This design was run with a modified .lib file in place of the original IHP SG13G2 PDK's. Gate delays, capacitances and power were changed (see the excerpt below), so these are not the results of the original IHP SG13G2. The PDK's .lef, .gds and wire RC files are unchanged.

[config.mk]
export PLATFORM = ihp-sg13g2
export DESIGN_NAME = rfg_axis_protocol_arbiter
export DESIGN_NICKNAME = d
export VERILOG_FILES = /design/src/rtl/rfg_axis_protocol_arbiter_pkg.sv /design/src/rtl/rfg_axis_rr_arbiter.sv /design/src/rtl/rfg_axis_protocol_arbiter.sv
export SDC_FILE = /design/constraint.sdc
export NUM_CORES = 1
export LEC_CHECK = 0
export BUFFER_PORTS_ARGS = -buffer_cell sg13g2_buf_1
export CAP_MARGIN = 20
export CORE_UTILIZATION = 55
export DETAILED_ROUTE_END_ITERATION = 12
export GPL_ROUTABILITY_DRIVEN = 0
export LIB_FILES = /design/modified/sg13g2_stdcell_typ_1p20V_25C.lib
export PLACE_DENSITY = 0.88
export SLEW_MARGIN = 20
export SYNTH_ARGS = -nofsm -noshare
export SYNTH_HDL_FRONTEND = slang
export SYNTH_SLANG_ARGS = --single-unit
[constraint.sdc]
create_clock -name aclk -period 3.83 [get_ports aclk]
set_clock_uncertainty 0.1 [all_clocks]
set_input_delay 0.5745 -clock aclk [delete_from_list [all_inputs] [get_ports aclk]]
set_output_delay 0.5745 -clock aclk [all_outputs]
set_load 0.05 [all_outputs]
[src/rtl/rfg_axis_protocol_arbiter_pkg.sv]
// Shared types and frame-format constants for the protocol-engine port arbiter.
package rfg_axis_arb_pkg;

  typedef enum logic [2:0] {
    ST_ARB,
    ST_HEADER,
    ST_ADDR,
    ST_LENA,
    ST_LENB,
    ST_PAYLOAD
  } arb_state_e;

  localparam int unsigned WRITE_BIT = 0;
  localparam int unsigned READ_BIT  = 1;
  localparam int unsigned INCR_BIT  = 2;
  localparam int unsigned VCH_LSB   = 4;

  localparam int unsigned OFS_HEADER  = 0;
  localparam int unsigned OFS_ADDR    = 1;
  localparam int unsigned OFS_LEN_LSB = 2;
  localparam int unsigned OFS_LEN_MSB = 3;
  localparam int unsigned OFS_PAYLOAD = 4;

  // A header with neither read nor write set is a one-byte frame.
  function automatic logic hdr_is_noop(input logic [7:0] hdr);
    return !(hdr[WRITE_BIT] | hdr[READ_BIT]);
  endfunction

endpackage

[src/rtl/rfg_axis_rr_arbiter.sv]
// Round-robin request picker: combinational grant from the pointer, pointer advances past the releasing port.
module rfg_axis_rr_arbiter
  import rfg_axis_arb_pkg::*;
#(
  parameter int unsigned NUM_PORTS = 4,
  parameter int unsigned IDX_W     = (NUM_PORTS > 1) ? $clog2(NUM_PORTS) : 1
) (
  input  logic                 clk,
  input  logic                 rst_n,
  input  logic [NUM_PORTS-1:0] req,
  input  logic                 advance,
  input  logic [IDX_W-1:0]     adv_from,
  output logic                 any_req,
  output logic [NUM_PORTS-1:0] gnt_oh,
  output logic [IDX_W-1:0]     gnt_idx
);

  logic [IDX_W-1:0] rr_ptr_q, rr_ptr_d;
  logic [IDX_W-1:0] idx;

  always_comb begin
    any_req = 1'b0;
    gnt_oh  = '0;
    gnt_idx = '0;
    idx     = '0;
    for (int unsigned i = 0; i < NUM_PORTS; i++) begin
      idx = IDX_W'((32'(rr_ptr_q) + i) % NUM_PORTS);
      if (!any_req && req[idx]) begin
        any_req     = 1'b1;
        gnt_oh[idx] = 1'b1;
        gnt_idx     = idx;
      end
    end
  end

  always_comb begin
    rr_ptr_d = rr_ptr_q;
    if (advance) begin
      rr_ptr_d = (32'(adv_from) == NUM_PORTS - 1) ? '0 : adv_from + IDX_W'(1);
    end
  end

  always_ff @(posedge clk) begin
    if (!rst_n) rr_ptr_q <= '0;
    else        rr_ptr_q <= rr_ptr_d;
  end

endmodule

[src/rtl/rfg_axis_protocol_arbiter.sv]
// Frame-granular round-robin share of the protocol engine's byte stream, plus tdest-routed readback demux.
module rfg_axis_protocol_arbiter
  import rfg_axis_arb_pkg::*;
#(
  parameter int unsigned NUM_PORTS  = 4,
  parameter int unsigned DATA_WIDTH = 8,
  parameter int unsigned ID_WIDTH   = 8
) (
  input  logic                            aclk,
  input  logic                            aresetn,
  input  logic [NUM_PORTS*DATA_WIDTH-1:0] s_axis_tdata,
  input  logic [NUM_PORTS-1:0]            s_axis_tvalid,
  output logic [NUM_PORTS-1:0]            s_axis_tready,
  output logic [DATA_WIDTH-1:0]           m_axis_tdata,
  output logic                            m_axis_tvalid,
  input  logic                            m_axis_tready,
  output logic [ID_WIDTH-1:0]             m_axis_tid,
  input  logic [DATA_WIDTH-1:0]           rb_s_axis_tdata,
  input  logic                            rb_s_axis_tvalid,
  output logic                            rb_s_axis_tready,
  input  logic                            rb_s_axis_tlast,
  input  logic [7:0]                      rb_s_axis_tdest,
  output logic [NUM_PORTS*DATA_WIDTH-1:0] rb_m_axis_tdata,
  output logic [NUM_PORTS-1:0]            rb_m_axis_tvalid,
  input  logic [NUM_PORTS-1:0]            rb_m_axis_tready,
  output logic [NUM_PORTS-1:0]            rb_m_axis_tlast,
  output logic                            grant_active
);

  localparam int unsigned IDX_W = (NUM_PORTS > 1) ? $clog2(NUM_PORTS) : 1;

  arb_state_e             state_q, state_d;
  logic [IDX_W-1:0]       grant_q, grant_d;
  logic [NUM_PORTS-1:0]   gnt_oh_q, gnt_oh_d;
  logic                   wr_q, wr_d;
  logic [7:0]             len_lo_q, len_lo_d;
  logic [15:0]            count_q, count_d;
  logic                   grant_active_q;

  logic                   any_req, release_frame, busy, accept;
  logic [NUM_PORTS-1:0]   arb_oh;
  logic [IDX_W-1:0]       arb_idx;
  logic [DATA_WIDTH-1:0]  sel_byte;
  logic [IDX_W-1:0]       rb_dest_idx;

  rfg_axis_rr_arbiter #(
    .NUM_PORTS (NUM_PORTS),
    .IDX_W     (IDX_W)
  ) u_rr (
    .clk      (aclk),
    .rst_n    (aresetn),
    .req      (s_axis_tvalid),
    .advance  (release_frame),
    .adv_from (grant_q),
    .any_req  (any_req),
    .gnt_oh   (arb_oh),
    .gnt_idx  (arb_idx)
  );

  assign busy          = (state_q != ST_ARB);
  assign sel_byte      = s_axis_tdata[DATA_WIDTH*grant_q +: DATA_WIDTH];
  assign accept        = busy && s_axis_tvalid[grant_q] && m_axis_tready;
  assign m_axis_tdata  = sel_byte;
  assign m_axis_tvalid = busy && s_axis_tvalid[grant_q];
  assign m_axis_tid    = ID_WIDTH'(grant_q);
  assign s_axis_tready = busy ? (gnt_oh_q & {NUM_PORTS{m_axis_tready}}) : '0;
  assign grant_active  = grant_active_q;

  always_comb begin
    state_d       = state_q;
    grant_d       = grant_q;
    gnt_oh_d      = gnt_oh_q;
    wr_d          = wr_q;
    len_lo_d      = len_lo_q;
    count_d       = count_q;
    release_frame = 1'b0;
    unique case (state_q)
      ST_ARB: begin
        if (any_req) begin
          grant_d  = arb_idx;
          gnt_oh_d = arb_oh;
          state_d  = ST_HEADER;
        end
      end
      ST_HEADER: begin
        if (accept) begin
          if (hdr_is_noop(sel_byte)) begin
            release_frame = 1'b1;
          end else begin
            wr_d    = sel_byte[WRITE_BIT];
            state_d = ST_ADDR;
          end
        end
      end
      ST_ADDR: if (accept) state_d = ST_LENA;
      ST_LENA: begin
        if (accept) begin
          len_lo_d = sel_byte;
          state_d  = ST_LENB;
        end
      end
      ST_LENB: begin
        if (accept) begin
          // 16-bit count: a zero length runs the full 65536 bytes before count hits 1.
          if (wr_q) begin
            count_d = {sel_byte, len_lo_q};
            state_d = ST_PAYLOAD;
          end else begin
            release_frame = 1'b1;
          end
        end
      end
      ST_PAYLOAD: begin
        if (accept) begin
          count_d = count_q - 16'd1;
          if (count_q == 16'd1) release_frame = 1'b1;
        end
      end
      default: state_d = ST_ARB;
    endcase
    if (release_frame) state_d = ST_ARB;
  end

  always_ff @(posedge aclk) begin
    if (!aresetn) begin
      state_q        <= ST_ARB;
      grant_q        <= '0;
      gnt_oh_q       <= '0;
      wr_q           <= 1'b0;
      len_lo_q       <= '0;
      count_q        <= '0;
      grant_active_q <= 1'b0;
    end else begin
      state_q        <= state_d;
      grant_q        <= grant_d;
      gnt_oh_q       <= gnt_oh_d;
      wr_q           <= wr_d;
      len_lo_q       <= len_lo_d;
      count_q        <= count_d;
      grant_active_q <= (state_d != ST_ARB);
    end
  end

  assign rb_dest_idx     = rb_s_axis_tdest[IDX_W-1:0];
  assign rb_m_axis_tdata = {NUM_PORTS{rb_s_axis_tdata}};

  always_comb begin
    rb_m_axis_tvalid = '0;
    rb_m_axis_tlast  = '0;
    rb_s_axis_tready = 1'b1;
    if (32'(rb_s_axis_tdest) < NUM_PORTS) begin
      rb_m_axis_tvalid[rb_dest_idx] = rb_s_axis_tvalid;
      rb_m_axis_tlast[rb_dest_idx]  = rb_s_axis_tlast;
      rb_s_axis_tready              = rb_m_axis_tready[rb_dest_idx];
    end
  end

endmodule

[ihp-sg13g2_excerpts/config.mk]
# From ihp-sg13g2/config.mk (excerpt)
# A value set with ?= is a default, which the design's own settings replace.
export DONT_USE_CELLS += \
sg13g2_lgcp_1 \
sg13g2_sighold \
sg13g2_slgcp_1 \
sg13g2_dfrbp_2
export IO_PLACER_V ?= Metal2
export IO_PLACER_H ?= Metal3
export CORE_MARGIN ?= 17.5
export PLACE_DENSITY ?= 0.65
export MIN_ROUTING_LAYER    ?= Metal2
export MAX_ROUTING_LAYER    ?= Metal5
[ihp-sg13g2_excerpts/tech.lef]
# From ihp-sg13g2/lef/sg13g2_tech.lef (excerpt)
LAYER Metal2
  TYPE ROUTING ;
  DIRECTION VERTICAL ;
  PITCH 0.48 ;
  WIDTH 0.20 ;
END Metal2
LAYER Metal3
  TYPE ROUTING ;
  DIRECTION HORIZONTAL ;
  PITCH 0.42 ;
  WIDTH 0.20 ;
END Metal3
LAYER Metal4
  TYPE ROUTING ;
  DIRECTION VERTICAL ;
  PITCH 0.48 ;
  WIDTH 0.20 ;
END Metal4
LAYER Metal5
  TYPE ROUTING ;
  DIRECTION HORIZONTAL ;
  PITCH 0.42 ;
  WIDTH 0.20 ;
END Metal5
# From ihp-sg13g2/lef/sg13g2_stdcell.lef (excerpt)
SITE CoreSite
  CLASS CORE ;
  SIZE 0.48 BY 3.78 ;
END CoreSite
[ihp-sg13g2_excerpts/setRC.tcl]
# From ihp-sg13g2/setRC.tcl (excerpt)
# Resistance in kohm and capacitance in pF, per um of wire. Final timing uses extracted values instead.
set_layer_rc -layer Metal2 -resistance 2.53519E-03 -capacitance 1.69121E-04
set_layer_rc -layer Metal3 -resistance 1.54329E-03 -capacitance 1.82832E-04
set_layer_rc -layer Metal4 -resistance 6.31424E-04 -capacitance 1.66454E-04
set_layer_rc -layer Metal5 -resistance 6.84051E-04 -capacitance 8.57431E-05
set_wire_rc -signal -resistance 2.07259E-03 -capacitance 1.73072E-04
set_wire_rc -clock -resistance 2.48603E-03 -capacitance 1.44812E-04
[ihp-sg13g2_excerpts/modified/cells.lib]
/* Modified .lib (not the original IHP SG13G2 values) */
/* An excerpt, not the whole library; the values are the modified ones that the flow read. Cells:
   for some kinds of gate, the type with the most total area after synthesis of run 1. Some cells of
   the worst setup path after layout of run 1 are included. Delay tables are given for some arcs of
   that path, cut to the rows and columns near its slews and loads. Of an arc's conditions, only
   those that set its delay on the path are kept. The other tables are samples, cut to their first
   index points. Everything else is left out. */
/* /design/modified/sg13g2_stdcell_typ_1p20V_25C.lib (modified) */
library (sg13g2_stdcell_typ_1p20V_25C) {
  delay_model : table_lookup;
  capacitive_load_unit (1,pf);
  leakage_power_unit : "1pW";
  time_unit : "1ns";
  voltage_unit : "1V";
  nom_voltage : 1.2;
  power_lut_template (POWER_7x7ds1) {
    variable_1 : input_transition_time;
    variable_2 : total_output_net_capacitance;
  }
  lu_table_template (TIMING_DELAY_7x7ds1) {
    variable_1 : input_net_transition;
    variable_2 : total_output_net_capacitance;
  }
  power_lut_template (passive_POWER_7x1ds1) {
    variable_1 : input_transition_time;
  }
  cell (sg13g2_a21oi_1) {
    area : 9.072;
    cell_leakage_power : 130.504;
    pin (Y) {
      direction : "output";
      function : "!((A1*A2)+B1)";
      timing () {
        related_pin : "A1";
        timing_sense : negative_unate;
        timing_type : combinational;
        cell_rise (TIMING_DELAY_7x7ds1) {
          index_1 ("0.0186, 0.0966");
          index_2 ("0.001, 0.0234");
          values ( \
            "0.0544158, 0.207295", \
            "0.0842714, 0.244948" \
          );
        }
      }
    }
    pin (A1) {
      direction : "input";
      capacitance : 0.00232072;
      rise_capacitance : 0.00229916;
      fall_capacitance : 0.00234228;
    }
    pin (A2) {
      direction : "input";
      capacitance : 0.00234811;
      rise_capacitance : 0.00238378;
      fall_capacitance : 0.00231243;
    }
    pin (B1) {
      direction : "input";
      capacitance : 0.00221628;
      rise_capacitance : 0.00227058;
      fall_capacitance : 0.002162;
    }
  }
  cell (sg13g2_and2_1) {
    area : 9.072;
    cell_leakage_power : 187.15;
    pin (X) {
      direction : "output";
      function : "(A*B)";
      timing () {
        related_pin : "A";
        timing_sense : positive_unate;
        timing_type : combinational;
        cell_rise (TIMING_DELAY_7x7ds1) {
          index_1 ("0.0186, 0.0966");
          index_2 ("0.001, 0.0234");
          values ( \
            "0.102761, 0.209377", \
            "0.152655, 0.26078" \
          );
        }
      }
    }
    pin (A) {
      direction : "input";
      capacitance : 0.00256799;
      rise_capacitance : 0.00256981;
      fall_capacitance : 0.00256615;
    }
    pin (B) {
      direction : "input";
      capacitance : 0.00256148;
      rise_capacitance : 0.00261539;
      fall_capacitance : 0.00250757;
    }
  }
  cell (sg13g2_buf_1) {
    area : 7.2576;
    cell_leakage_power : 195.261;
    pin (X) {
      direction : "output";
      function : "A";
      timing () {
        related_pin : "A";
        timing_sense : positive_unate;
        timing_type : combinational;
        cell_rise (TIMING_DELAY_7x7ds1) {
          index_1 ("0.0966, 0.174");
          index_2 ("0.039, 0.0648, 0.108");
          values ( \
            "0.268096, 0.367919, 0.535183", \
            "0.297937, 0.397928, 0.564968" \
          );
        }
        cell_fall (TIMING_DELAY_7x7ds1) {
          index_1 ("0.0966, 0.174");
          index_2 ("0.039, 0.0648, 0.108");
          values ( \
            "0.246148, 0.32599, 0.459416", \
            "0.275946, 0.356, 0.489372" \
          );
        }
      }
      internal_power () {
        related_pin : "A";
        rise_power (POWER_7x7ds1) {
          index_1 ("0.0186, 0.0966");
          index_2 ("0.001, 0.0234, 0.039");
          values ( \
            "0.00582871, 0.00624691, 0.00623617", \
            "0.00555191, 0.00589469, 0.00597303" \
          );
        }
      }
    }
    pin (A) {
      direction : "input";
      capacitance : 0.00174281;
      rise_capacitance : 0.0017654;
      fall_capacitance : 0.00172022;
    }
  }
  cell (sg13g2_dfrbpq_1) {
    area : 48.9888;
    cell_leakage_power : 449.254;
    pin (Q) {
      direction : "output";
      function : "IQ";
      timing () {
        related_pin : "CLK";
        timing_sense : non_unate;
        timing_type : rising_edge;
        cell_rise (TIMING_DELAY_7x7ds1) {
          index_1 ("0.0186, 0.0966, 0.174");
          index_2 ("0.0234, 0.039, 0.0648");
          values ( \
            "0.250358, 0.299305, 0.380518", \
            "0.293463, 0.342541, 0.42335", \
            "0.322332, 0.371398, 0.452194" \
          );
        }
      }
    }
    pin (CLK) {
      direction : "input";
      capacitance : 0.00296356;
      rise_capacitance : 0.0031772;
      fall_capacitance : 0.0027143;
      internal_power () {
        rise_power (passive_POWER_7x1ds1) {
          index_1 ("0.0186, 0.0966, 0.174");
          values ( \
            "0.0108259, 0.0104473, 0.0104732" \
          );
        }
      }
    }
    pin (D) {
      direction : "input";
      capacitance : 0.00151899;
      rise_capacitance : 0.0015082;
      fall_capacitance : 0.0015298;
    }
    pin (RESET_B) {
      direction : "input";
      capacitance : 0.00544273;
      rise_capacitance : 0.00545335;
      fall_capacitance : 0.00543387;
    }
    ff (IQ,IQN) {
      clear : "RESET_B'";
      clocked_on : "CLK";
      next_state : "D";
    }
  }
  cell (sg13g2_inv_1) {
    area : 5.4432;
    cell_leakage_power : 100.175;
    pin (Y) {
      direction : "output";
      function : "!(A)";
      timing () {
        related_pin : "A";
        timing_sense : negative_unate;
        timing_type : combinational;
        cell_rise (TIMING_DELAY_7x7ds1) {
          index_1 ("0.0186, 0.0966, 0.174");
          index_2 ("0.001, 0.0234");
          values ( \
            "0.0333148, 0.137533", \
            "0.0645301, 0.206354", \
            "0.0801241, 0.260869" \
          );
        }
      }
    }
    pin (A) {
      direction : "input";
      capacitance : 0.00232263;
      rise_capacitance : 0.00236455;
      fall_capacitance : 0.00228073;
    }
  }
  cell (sg13g2_mux4_1) {
    area : 38.1024;
    cell_leakage_power : 595.168;
    pin (X) {
      direction : "output";
      function : "(A0*(!S0*!S1))+(A1*(S0*!S1))+(A2*(!S0*S1))+(A3*(S0*S1))";
      timing () {
        related_pin : "S0";
        timing_sense : negative_unate;
        timing_type : combinational;
        when : "(A2 * !A3 * S1)";
        cell_fall (TIMING_DELAY_7x7ds1) {
          index_1 ("0.0966, 0.174, 0.3294");
          index_2 ("0.001, 0.0234, 0.039");
          values ( \
            "0.377429, 0.507522, 0.57246", \
            "0.418093, 0.548044, 0.612277", \
            "0.477925, 0.607569, 0.671541" \
          );
        }
      }
      internal_power () {
        related_pin : "S1";
        rise_power (POWER_7x7ds1) {
          index_1 ("0.0186, 0.0966");
          index_2 ("0.001, 0.0234");
          values ( \
            "0.00542862, 0.00564704", \
            "0.00564281, 0.00590736" \
          );
        }
      }
    }
    pin (A0) {
      direction : "input";
      capacitance : 0.0021981;
      rise_capacitance : 0.00223245;
      fall_capacitance : 0.00216375;
    }
    pin (A1) {
      direction : "input";
      capacitance : 0.00218019;
      rise_capacitance : 0.00221243;
      fall_capacitance : 0.00214796;
    }
    pin (A2) {
      direction : "input";
      capacitance : 0.00219703;
      rise_capacitance : 0.00223001;
      fall_capacitance : 0.00216405;
    }
    pin (A3) {
      direction : "input";
      capacitance : 0.00224582;
      rise_capacitance : 0.00227788;
      fall_capacitance : 0.00221375;
    }
    pin (S0) {
      direction : "input";
      capacitance : 0.00651654;
      rise_capacitance : 0.00776622;
      fall_capacitance : 0.00526685;
    }
    pin (S1) {
      direction : "input";
      capacitance : 0.00396426;
      rise_capacitance : 0.00400791;
      fall_capacitance : 0.00392061;
    }
  }
  cell (sg13g2_nand2_1) {
    area : 7.2576;
    cell_leakage_power : 98.3072;
    pin (Y) {
      direction : "output";
      function : "!(A*B)";
      timing () {
        related_pin : "A";
        timing_sense : negative_unate;
        timing_type : combinational;
        cell_rise (TIMING_DELAY_7x7ds1) {
          index_1 ("0.0186, 0.0966, 0.174");
          index_2 ("0.001, 0.0234");
          values ( \
            "0.0213549, 0.0816487", \
            "0.0410833, 0.121742", \
            "0.0509285, 0.15351" \
          );
        }
      }
    }
    pin (A) {
      direction : "input";
      capacitance : 0.00253962;
      rise_capacitance : 0.00257632;
      fall_capacitance : 0.00250291;
    }
    pin (B) {
      direction : "input";
      capacitance : 0.00262075;
      rise_capacitance : 0.00272451;
      fall_capacitance : 0.00251698;
    }
  }
  cell (sg13g2_nor2_1) {
    area : 7.2576;
    cell_leakage_power : 140.141;
    pin (Y) {
      direction : "output";
      function : "!(A+B)";
      timing () {
        related_pin : "A";
        timing_sense : negative_unate;
        timing_type : combinational;
        cell_rise (TIMING_DELAY_7x7ds1) {
          index_1 ("0.0186, 0.0966, 0.174");
          index_2 ("0.001, 0.0234");
          values ( \
            "0.0637608, 0.262834", \
            "0.0997281, 0.310141", \
            "0.119271, 0.351418" \
          );
        }
      }
    }
    pin (A) {
      direction : "input";
      capacitance : 0.00304068;
      rise_capacitance : 0.00301218;
      fall_capacitance : 0.00306918;
    }
    pin (B) {
      direction : "input";
      capacitance : 0.00291906;
      rise_capacitance : 0.00299277;
      fall_capacitance : 0.00284534;
    }
  }
  cell (sg13g2_o21ai_1) {
    area : 9.072;
    cell_leakage_power : 208.956;
    pin (Y) {
      direction : "output";
      function : "!((A1+A2)*B1)";
      timing () {
        related_pin : "A1";
        timing_sense : negative_unate;
        timing_type : combinational;
        cell_rise (TIMING_DELAY_7x7ds1) {
          index_1 ("0.0186, 0.0966");
          index_2 ("0.001, 0.0234, 0.039");
          values ( \
            "0.0755309, 0.252699, 0.374012", \
            "0.107744, 0.289316, 0.410949" \
          );
        }
      }
    }
    pin (A1) {
      direction : "input";
      capacitance : 0.00360756;
      rise_capacitance : 0.00370667;
      fall_capacitance : 0.00350844;
    }
    pin (A2) {
      direction : "input";
      capacitance : 0.00357444;
      rise_capacitance : 0.00377447;
      fall_capacitance : 0.00337442;
    }
    pin (B1) {
      direction : "input";
      capacitance : 0.0034343;
      rise_capacitance : 0.00353059;
      fall_capacitance : 0.00333801;
    }
  }
  cell (sg13g2_or4_1) {
    area : 14.5152;
    cell_leakage_power : 235.807;
    pin (X) {
      direction : "output";
      function : "(A+B+C+D)";
      timing () {
        related_pin : "A";
        timing_sense : positive_unate;
        timing_type : combinational;
        cell_rise (TIMING_DELAY_7x7ds1) {
          index_1 ("0.0186, 0.0966");
          index_2 ("0.001, 0.0234");
          values ( \
            "0.0682255, 0.138563", \
            "0.111736, 0.181919" \
          );
        }
      }
    }
    pin (A) {
      direction : "input";
      capacitance : 0.00201852;
      rise_capacitance : 0.0020288;
      fall_capacitance : 0.00200825;
    }
    pin (B) {
      direction : "input";
      capacitance : 0.00194778;
      rise_capacitance : 0.00197516;
      fall_capacitance : 0.00192041;
    }
    pin (C) {
      direction : "input";
      capacitance : 0.00192222;
      rise_capacitance : 0.00196199;
      fall_capacitance : 0.00188247;
    }
    pin (D) {
      direction : "input";
      capacitance : 0.00185819;
      rise_capacitance : 0.00193952;
      fall_capacitance : 0.00177685;
    }
  }
  cell (sg13g2_tiehi) {
    area : 7.2576;
    cell_leakage_power : 73.1633;
    pin (L_HI) {
      direction : "output";
      function : "1";
    }
  }
  cell (sg13g2_xnor2_1) {
    area : 14.5152;
    cell_leakage_power : 260.988;
    pin (Y) {
      direction : "output";
      function : "!(A^B)";
      timing () {
        related_pin : "A";
        timing_sense : non_unate;
        timing_type : combinational;
        cell_rise (TIMING_DELAY_7x7ds1) {
          index_1 ("0.0186, 0.0966");
          index_2 ("0.001, 0.0234, 0.039");
          values ( \
            "0.0582038, 0.199464, 0.295691", \
            "0.0876734, 0.233884, 0.330501" \
          );
        }
      }
    }
    pin (A) {
      direction : "input";
      capacitance : 0.00494718;
      rise_capacitance : 0.00497638;
      fall_capacitance : 0.00491797;
    }
    pin (B) {
      direction : "input";
      capacitance : 0.00447771;
      rise_capacitance : 0.00449646;
      fall_capacitance : 0.00445897;
    }
  }
}
# results with the modified .lib
## Word level (Yosys, flattened, before mapping)

Index checks and enable logic that the tools add are counted.

| word-level totals | value |
|---|---|
| flip-flop bits (word level) | 37 |
| output and inout port bits | 63 |
| word-level logic and storage cells | 123 |

| cells by class | value |
|---|---|
| $add $sub $neg | 5 |
| $lt $le $gt $ge | 12 |
| eq/ne operators | 10 |
| shift operators | 1 |
| mux-type cells | 59 |
| bitwise logic cells | 7 |
| reductions and logical operators | 21 |

Operator list:

| cell | number |
|---|---|
| $mux W16 | 3 |
| $pmux W16 S2 | 1 |
| $shiftx A32 B6 Y8 | 1 |
| $mux W4 | 7 |
| $mux W3 | 8 |
| $mux W1 | 22 |
| $lt A2 B3 Y1 const B | 6 |
| $pmux W3 S6 | 1 |
| $eq A16 B1 Y1 const B | 1 |
| $sub A16 B1 Y16 const B | 1 |
| $and A4 B4 Y4 | 3 |
| $bmux W1 S2 | 6 |
| $or A4 B4 Y4 | 3 |
| $demux W1 S2 | 5 |
| $ge A2 B1 Y1 const B | 5 |
| $logic_and A1 B1 Y1 | 10 |
| $mux W2 | 5 |
| $lt A8 B3 Y1 const B | 1 |
| $eq A3 B2 Y1 const B | 2 |
| $eq A3 B3 Y1 const B | 2 |
| $ne A2 B2 Y1 const B | 3 |
| $reduce_bool A3 Y1 | 2 |
| $add A2 B1 Y2 const B | 2 |
| $add A2 B2 Y2 const B | 2 |
| 10 further kinds | 13 |

## Depth between registers and ports, before layout

Gate-level depths: netlist of run 1.

| depth | value |
|---|---|
| word-level depth | 16 |
| gate-level depth with buffers | 9 |
| depth with buffers taken out | 6 |

## Modules after synthesis

Synthesis of run 1 repeated with hierarchy kept, for this count alone.

| second synthesis, totals | value |
|---|---|
| cells, all modules | 372 |
| area total of the unflattened synthesis | 5,390.2 µm² |

By module, submodules not included:

| module | times used | cells an instance | area each (µm²) | seq. area each (µm²) |
|---|---|---|---|---|
| rfg_axis_protocol_arbiter | 1 | 327 | 4,853.1 | 1,714.6 |
| rfg_axis_rr_arbiter | 1 | 45 | 537.0 | 98.0 |

## Least setup slack after synthesis of run 1

Ideal clock, no wire load.

| timing path | value |
|---|---|
| path kind | input port to output port |
| start | input rb_s_axis_tdest[4] |
| end | output rb_m_axis_tvalid[0] |
| arrival | 1.881 ns |
| path slack | 1.275 ns |
| cell stages on the path | 4 |
| buffers on the path | 0 |
| cells stage by stage | or4_1 nor3_1 nand2_1 nor3_1 |

| between the ends | value |
|---|---|
| word-level cells in the longest chain between the ends | 2 |

RTL lines:

| item | line | RTL |
|---|---|---|
| from (decl) | rfg_axis_protocol_arbiter.sv:22 | `input logic [7:0] rb_s_axis_tdest,` |
| $lt A8 B3 Y1 | rfg_axis_protocol_arbiter.sv:151 | `if (32'(rb_s_axis_tdest) < NUM_PORTS) begin` |
| $mux W4 | rfg_axis_protocol_arbiter.sv:151 |  |
| to (decl) | rfg_axis_protocol_arbiter.sv:24 | `output logic [NUM_PORTS-1:0] rb_m_axis_tvalid,` |

No other way between the ends.

## Final worst setup path of run 1

| timing path | value |
|---|---|
| start | register grant_q[0] |
| end | output m_axis_tdata[4] |

| between the ends | value |
|---|---|
| word-level cells in the longest chain between the ends | 1 |

RTL lines:

| item | line | RTL |
|---|---|---|
| from (decl) | rfg_axis_protocol_arbiter.sv:33 | `logic [IDX_W-1:0] grant_q, grant_d;` |
| from (signal assigned) | rfg_axis_protocol_arbiter.sv:135 | `grant_q <= grant_d;` |
| $shiftx A32 B6 Y8 | rfg_axis_protocol_arbiter.sv:61 | `assign sel_byte = s_axis_tdata[DATA_WIDTH*grant_q +: DATA_WIDTH];` |
| to (decl) | rfg_axis_protocol_arbiter.sv:14 | `output logic [DATA_WIDTH-1:0] m_axis_tdata,` |

No other way between the ends.

## Use of the excerpt's cells after synthesis of run 1

Cells by type:

| library cell | number | total area (µm²) |
|---|---|---|
| dfrbpq_1 | 37 | 1,812.6 |
| buf_1 | 50 | 362.9 |
| mux4_1 | 9 | 342.9 |
| nor2_1 | 46 | 333.8 |
| o21ai_1 | 25 | 226.8 |
| nand2_1 | 28 | 203.2 |
| a21oi_1 | 22 | 199.6 |
| and2_1 | 11 | 99.8 |
| or4_1 | 5 | 72.6 |
| inv_1 | 12 | 65.3 |
| xnor2_1 | 1 | 14.5 |
| tiehi | 1 | 7.3 |
| types not in the excerpt (21) | 103 | 1,316.6 |
| total | 350 | 5,057.9 |

## Slew, load and delay along the final worst setup path of run 1

With extracted wires. A load is pins plus wire; the timer also models wire resistance, so a delay can differ from the table's value at that load.

| launch | value |
|---|---|
| path kind | flip-flop to output port |
| launch clock arrival | 0.3168 ns |

Arc by arc:

| library cell | timing arc | edges | input wire delay (ns) | input slew (ns) | fanout | output load (pF) | cell delay (ns) |
|---|---|---|---|---|---|---|---|
| dfrbpq_1 | CLK->Q | rise->rise | 0.0000 | 0.0571 | 6 | 0.0274 | 0.2840 |
| buf_1 | A->X | rise->rise | 0.0004 | 0.1323 | 5 | 0.0494 | 0.3212 |
| mux4_1 | S0->X | rise->fall | 0.0017 | 0.2866 | 3 | 0.0188 | 0.5645 |
| buf_1 | A->X | fall->fall | 0.0001 | 0.1499 | 1 | 0.0534 | 0.3108 |

| end of the path | value |
|---|---|
| arrival | 1.8002 ns |
| data required time | 3.1555 ns |
| path slack | 1.3553 ns |

# results with the modified .lib
==> results.yml, run 1 <==
clock_tree:
  cts.sinks: 37
  cts_tree: "built"
  h-tree-depth: 3
  cts-root-buf: "buf_4"
  path_clk_slew_ns: 0.06
  cts_hold_buffers: 0
  cts_resized: 0
  cts-buffers-inserted: 9
  clock_latency_ns: 0.33
  postCtsSetupBuffers: 0
  cts_buffer_depth: 2
power_and_ir_drop:
  p_sw_frac: 0.2181
  power_density_nw_per_um2: 157.1
  max-vdd-ir-drop_mv: 1.331
  p_int_w: 0.0006925
  p_comb_frac: 0.170
  pwr-share-clk: 0.235
  p_leak_nw: 300.7
  p_seq_frac: 0.596
  p_sw_w: 0.0001932
routing:
  drt-pass1-iter-count: 5
  drc_errors: 0
  ant_nets: 0
  avgViaCountPerCell: 6.032
  routed_wl_mm: 10.40
  drt_iter0_drc: 167
  wl_per_cell_microns: 23.74
  vias: 2642
sta:
  hold_viol_final: 0
  setup_tns_ns: 0
  rsz0062_at_grt: "no"
  period_minus_slack_ns: 2.475
  worst_pin_slew_ns: 0.5107
  setup_slack_ns: 1.355
  fin_crit_sh: 0.6461
  drv_fanout: 0
  slew_violations: 0
  max_freq_mhz: 404.1
  setup_violations: 0
  slew_headroom: 0.7963
placed_design:
  portBuffers: 77
  post-dp-hpwl_mm: 8.621
  placed_area_sq_um: 5467
  place_ws_ns: 1.291
critical_path:
  worstSetupStartpointType: "flop"
  worstPathArrival_ns: 1.80
  worstPathMaxFanout: 6
  worst-setup-path-type: "reg2out"
  endpoint_kind: "output pin"
  required_ns: 3.16
  rr_worst_depth: 7
yosys:
  syn_inst: 350
  ys_ff_latch: 37
  synth_ff_type: "dfrbpq_1"
  avgSynthCellArea_sq_um: 14.45
  yosys.area.top_type_share: 0.3584
  yosysTopAreaCell: "dfrbpq_1"
  netlist_area_sq_um: 5059
  ys_types: 33
  synth_area_leaders: "dfrbpq_1 (36%), buf_1 (7.2%), mux4_1 (6.8%)"
  ys.warnings.count: 1
  ys_seq_area_frac: 0.3584
outcome:
  outcome: "complete, no violations"
global_route:
  grt_usage: 0.08297
  grt_max_degree: 9
  grt-ovfl-total: 0
  antenna_found_initial: 0
  grt_pass1_vias: 2523
  grt_first_pass_wirelength_mm: 16.07
floorplanning:
  die_h_microns: 130.9
  fp.dieW_microns: 130.9
  tap_cells: 0
  dieArea_sq_um: 17130
  core_sq_um: 9027
  io_pins: 124
  initial_core_util: 0.5604
  num_rows: 25
final_layout:
  syn2layout_area_growth_pct: 11.51
  finalInstanceArea_sq_um: 5641
  nFillCells: 472
  fin_nets: 498
  layout-drive-gt1-share: 0.04110
  diodes: 0
job:
  maxCapViolations: 0
worst_hold_path:
  min_path_cells: 2
  min_path_type: "reg2reg"
-- critical path: stages, from the launching register on --
cell	delay [ns]
dfrbpq_1	0.28
buf_1	0.32
mux4_1	0.56
buf_1	0.31
-- routing by layer --
layer	vias to the layer above	GRT usage	share of wire	wire length, microns
Metal2	1162	0.2378	0.57	5895
Metal4	4	0.005236	0.069	716
Metal5	-	0	0.0011	11
Metal1	1344	-	-	-
Metal3	132	0.1075	0.36	3776
-- metrics by stage --
stage | hold slack (ns) | instances | util | power (W)
after floorplan | 0.2017 | 391 | - | 0.0006947
after global placement | 0.2145 | 426 | 0.6056 | 0.0006801
after detailed placement | 0.2273 | 426 | 0.6056 | 0.0006853
after CTS | 0.2459 | 438 | 0.6249 | 0.0008882
after global routing | 0.2766 | 438 | 0.6249 | 0.0009147
final | 0.2435 | 438 | 0.6249 | 0.0008860
-- power groups by stage --
stage                     clock network (W)  logic (W)  registers (W)
after CTS                          0.000211   0.000149       0.000528
final                              0.000208   0.000150       0.000528
after detailed placement                  0   0.000148       0.000537
after global placement                    0   0.000143       0.000537
after global routing               0.000225   0.000162       0.000528
after floorplan                           0   0.000155       0.000540
-- Yosys cell counts, types with 6 or more instances --
cell and count:
buf_1 50, nor2_1 46, dfrbpq_1 37, nand2_1 28, o21ai_1 25, a21oi_1 22
a22oi_1 18, mux2_1 15, inv_1 12, nand2b_1 12, and2_1 11, nor3_1 10
mux4_1 9, nor2b_1 6
-- flip-flops by register name, summed over array words and instances (netlist names) --
register	flops
count_q	16
len_lo_q	8
gnt_oh_q	4
state_q	3
grant_q	2
u_rr.rr_ptr_q	2
grant_active	1
wr_q	1
-- path summary, 6_finish.rpt --
check,end,slack (ns),start
min reg2reg,gnt_oh_q[2],0.24,gnt_oh_q[2]
max reg2reg,u_rr.rr_ptr_q[0],1.36,grant_q[0]
max,m_axis_tdata[4],1.36,grant_q[0]
min,gnt_oh_q[2],0.24,gnt_oh_q[2]
-- logic make-up after synthesis --
logic type	share of synthesized area
AO/OA/AOI/OAI	0.1373
XOR/XNOR	0.002870
buffers and inverters	0.1317
flip-flops	0.3584
multiplexers	0.1334
other	0.002870
AND/OR/NAND/NOR	0.2335
-- layout by cell type, fill, tap and decap left out --
master and count:
tiehi 37, and2_1 11, tielo 6, o21ai_1 25
mux4_1 9, nor4_1 4, nor3_1 10, or4_2 1
mux2_1 15, nand3b_1 2, dfrbpq_1 37, or4_1 5
nand2_1 28, inv_1 12, buf_1 98, nor3_2 1
a22oi_1 18, nand4_1 1, nand3_1 5, nor2_2 1
mux2_2 3, buf_4 12, nor2b_1 6, nor2_1 46
a221oi_1 5, a21oi_1 22, xnor2_1 1, or3_1 1
or2_1 4, nand2b_1 12
-- final cells by class --
type	count	area, sq um	area share
Timing Repair Buffer	98	711.2	0.1261
Tie cell	43	312.1	0.05532
Sequential cell	37	1813	0.3213
Clock buffer	12	174.2	0.03088
Inverter	12	65.32	0.01158
Multi-Input combinational cell	236	2566	0.4548
Power figures use the tool's default switching activity.
==> run 2: changes to the inputs <==
CORE_UTILIZATION = 51   (was 55)
PLACE_DENSITY = 0.82   (was 0.88)
clock period = 2.3 ns   (was 3.83 ns; I/O delays follow)
# results with the modified .lib
==> results.yml, run 2 (synthesized netlist as in run 1, its figures left out) <==
worst_hold_path:
  min_path_type: "reg2reg"
  holdPathEnd: "count_q[0]"
  min_path_cells: 2
  hp-start: "len_lo_q[0]"
final_layout:
  nFillCells: 519
  instances_no_fill: 450
  finalInstanceArea_sq_um: 5757
  final_cell_mix: "buf_1 (102), nor2_1 (46), tiehi (37)"
  top_regs: "count_q x16, len_lo_q x8, gnt_oh_q x4"
  multi_input_area_sq_um: 2573
  final_common_cell: "buf_1"
  layout-drive-gt1-share: 0.06222
  regMostFlops: "count_q"
  diodes: 0
  fin_nets: 506
  syn2layout_area_growth_pct: 13.81
  largest_reg_flops: 16
  final-seq-area_sq_um: 1814
sta:
  rsz0062_at_grt: "no"
  fin_crit_sh: 0.9114
  setup_violations: 0
  setup_tns_ns: 0
  period_minus_slack_ns: 2.096
  fin_hold_ws_ns: 0.2434
  worst_pin_slew_ns: 0.4990
  hold_viol_final: 0
  max_freq_mhz: 477.0
  slew_violations: 0
  drv_fanout: 0
  slew_headroom: 0.8010
power_and_ir_drop:
  p_sw_frac: 0.2200
  p_int_w: 0.001179
  p_seq_frac: 0.583
  max-vdd-ir-drop_mv: 3.434
  p_sw_w: 0.0003325
  pwr-share-clk: 0.247
  power_density_nw_per_um2: 262.6
  p_comb_frac: 0.170
  p_leak_nw: 316.7
placed_design:
  post-dp-hpwl_mm: 8.870
  placed_area_sq_um: 5532
  placed_cells: 433
  portBuffers: 77
critical_path:
  crit_family: "simple AND/OR/NAND/NOR gates"
  required_ns: 2.38
  worstPathMaxFanout: 8
  worst-setup-path-type: "reg2reg"
  path_cells: "nor2b_1 > and2_1 > buf_2 > mux2_1 > a22oi_1 > nor2_1"
  rr_startpoint: "state_q[1]"
  worstPathArrival_ns: 2.18
  crit_buf_inv: 1
  reg2reg_to: "count_q[8]"
  endpoint_kind: "flop"
  cpPeakStageDelay_ns: 0.42
  rr_worst_depth: 6
  r2r_setup_slack_ns: 0.20
  worstSetupStartpointType: "flop"
  cpMaxStageDelayCell: "and2_1"
global_route:
  grt_max_degree: 9
  grt_pass1_vias: 2535
  antenna_found_initial: 0
  grt_usage: 0.08429
  grt-ovfl-total: 0
  grt_first_pass_wirelength_mm: 16.74
floorplanning:
  fp.dieW_microns: 134.6
  tap_cells: 0
  core_sq_um: 9344
  io_pins: 124
  num_rows: 25
  dieArea_sq_um: 18110
  initial_core_util: 0.5414
  die_h_microns: 134.6
routing:
  dr_wl_metal4_microns: 674
  wl_per_cell_microns: 23.61
  wl_metal2_mm: 5.593
  drc_errors: 0
  ant_nets: 0
  drt-pass1-iter-count: 4
  wl_metal3_mm: 4.355
  drt_iter0_drc: 241
  vias: 2638
  avgViaCountPerCell: 5.862
  routed_wl_mm: 10.62
clock_tree:
  cts_buffer_depth: 2
  h-tree-depth: 3
  cts.sinks: 37
  cts-buffers-inserted: 9
  cts_tree: "built"
  path_clk_slew_ns: 0.06
  cts-root-buf: "buf_4"
  cts_hold_buffers: 0
  clock_latency_ns: 0.32
job:
  maxCapViolations: 0
outcome:
  outcome: "complete, no violations"
-- run 2: cell count changes in the layout (fill, tap and decap cells not counted), sizes merged --
cell	delta
buf	+12
-- run 2: metrics by stage --
step	setup slack, ns	total power, W	utilization
2_1_floorplan	-0.02152	0.001157	-
3_3_place_gp	0.1649	0.001144	0.5920
3_5_place_dp	0.1067	0.001151	0.5920
4_1_cts	0.05309	0.001519	0.6138
5_1_grt	0.06980	0.001578	0.6161
6_report	0.2037	0.001512	0.6161
-- run 2: layer usage --
layer	global-route usage	vias up	share of wire
Metal1	-	1365	-
Metal2	0.2357	1165	0.53
Metal3	0.1151	108	0.41
Metal4	0.001038	0	0.063
Metal5	0	-	0
-- run 2: worst max path at each step --
stage | from | depth (start not counted) | end
floorplan | grant_q[0] | 8 | u_rr.rr_ptr_q[0]
global placement | s_axis_tvalid[1] | 8 | count_q[8]
detailed placement | s_axis_tvalid[1] | 8 | len_lo_q[7]
CTS | state_q[1] | 4 | s_axis_tready[1]
global route | grant_q[0] | 3 | m_axis_tdata[2]
finish | state_q[1] | 6 | count_q[8]
-- run 2: cell type report --
| cell class | count | area share |
|---|---|---|
| multi-input combinational | 236 | 0.4469 |
| sequential | 37 | 0.3152 |
| timing repair buffer | 106 | 0.1371 |
| tie | 43 | 0.05421 |
| clock buffer | 16 | 0.03530 |
| inverter | 12 | 0.01135 |
-- run 2: what timing repair did --
action | 4_1_cts | 5_1_grt
endpoints found under the setup margin | 0 | 7
setup buffers | 0 | 1
resized for setup | 0 | 3
-- run 2: worst min-delay path: stages (launching register included) --
cell,delay [ns]
dfrbpq_1,0.21
nand3_1,0.04
a21oi_1,0.06
-- run 2: power by group through the flow --
stage	registers (W)	clock network (W)	logic, W
2_1_floorplan	0.000900	0	0.000257
3_3_place_gp	0.000896	0	0.000248
3_5_place_dp	0.000897	0	0.000254
4_1_cts	0.000881	0.000383	0.000255
5_1_grt	0.000882	0.000415	0.000281
6_report	0.000881	0.000374	0.000257
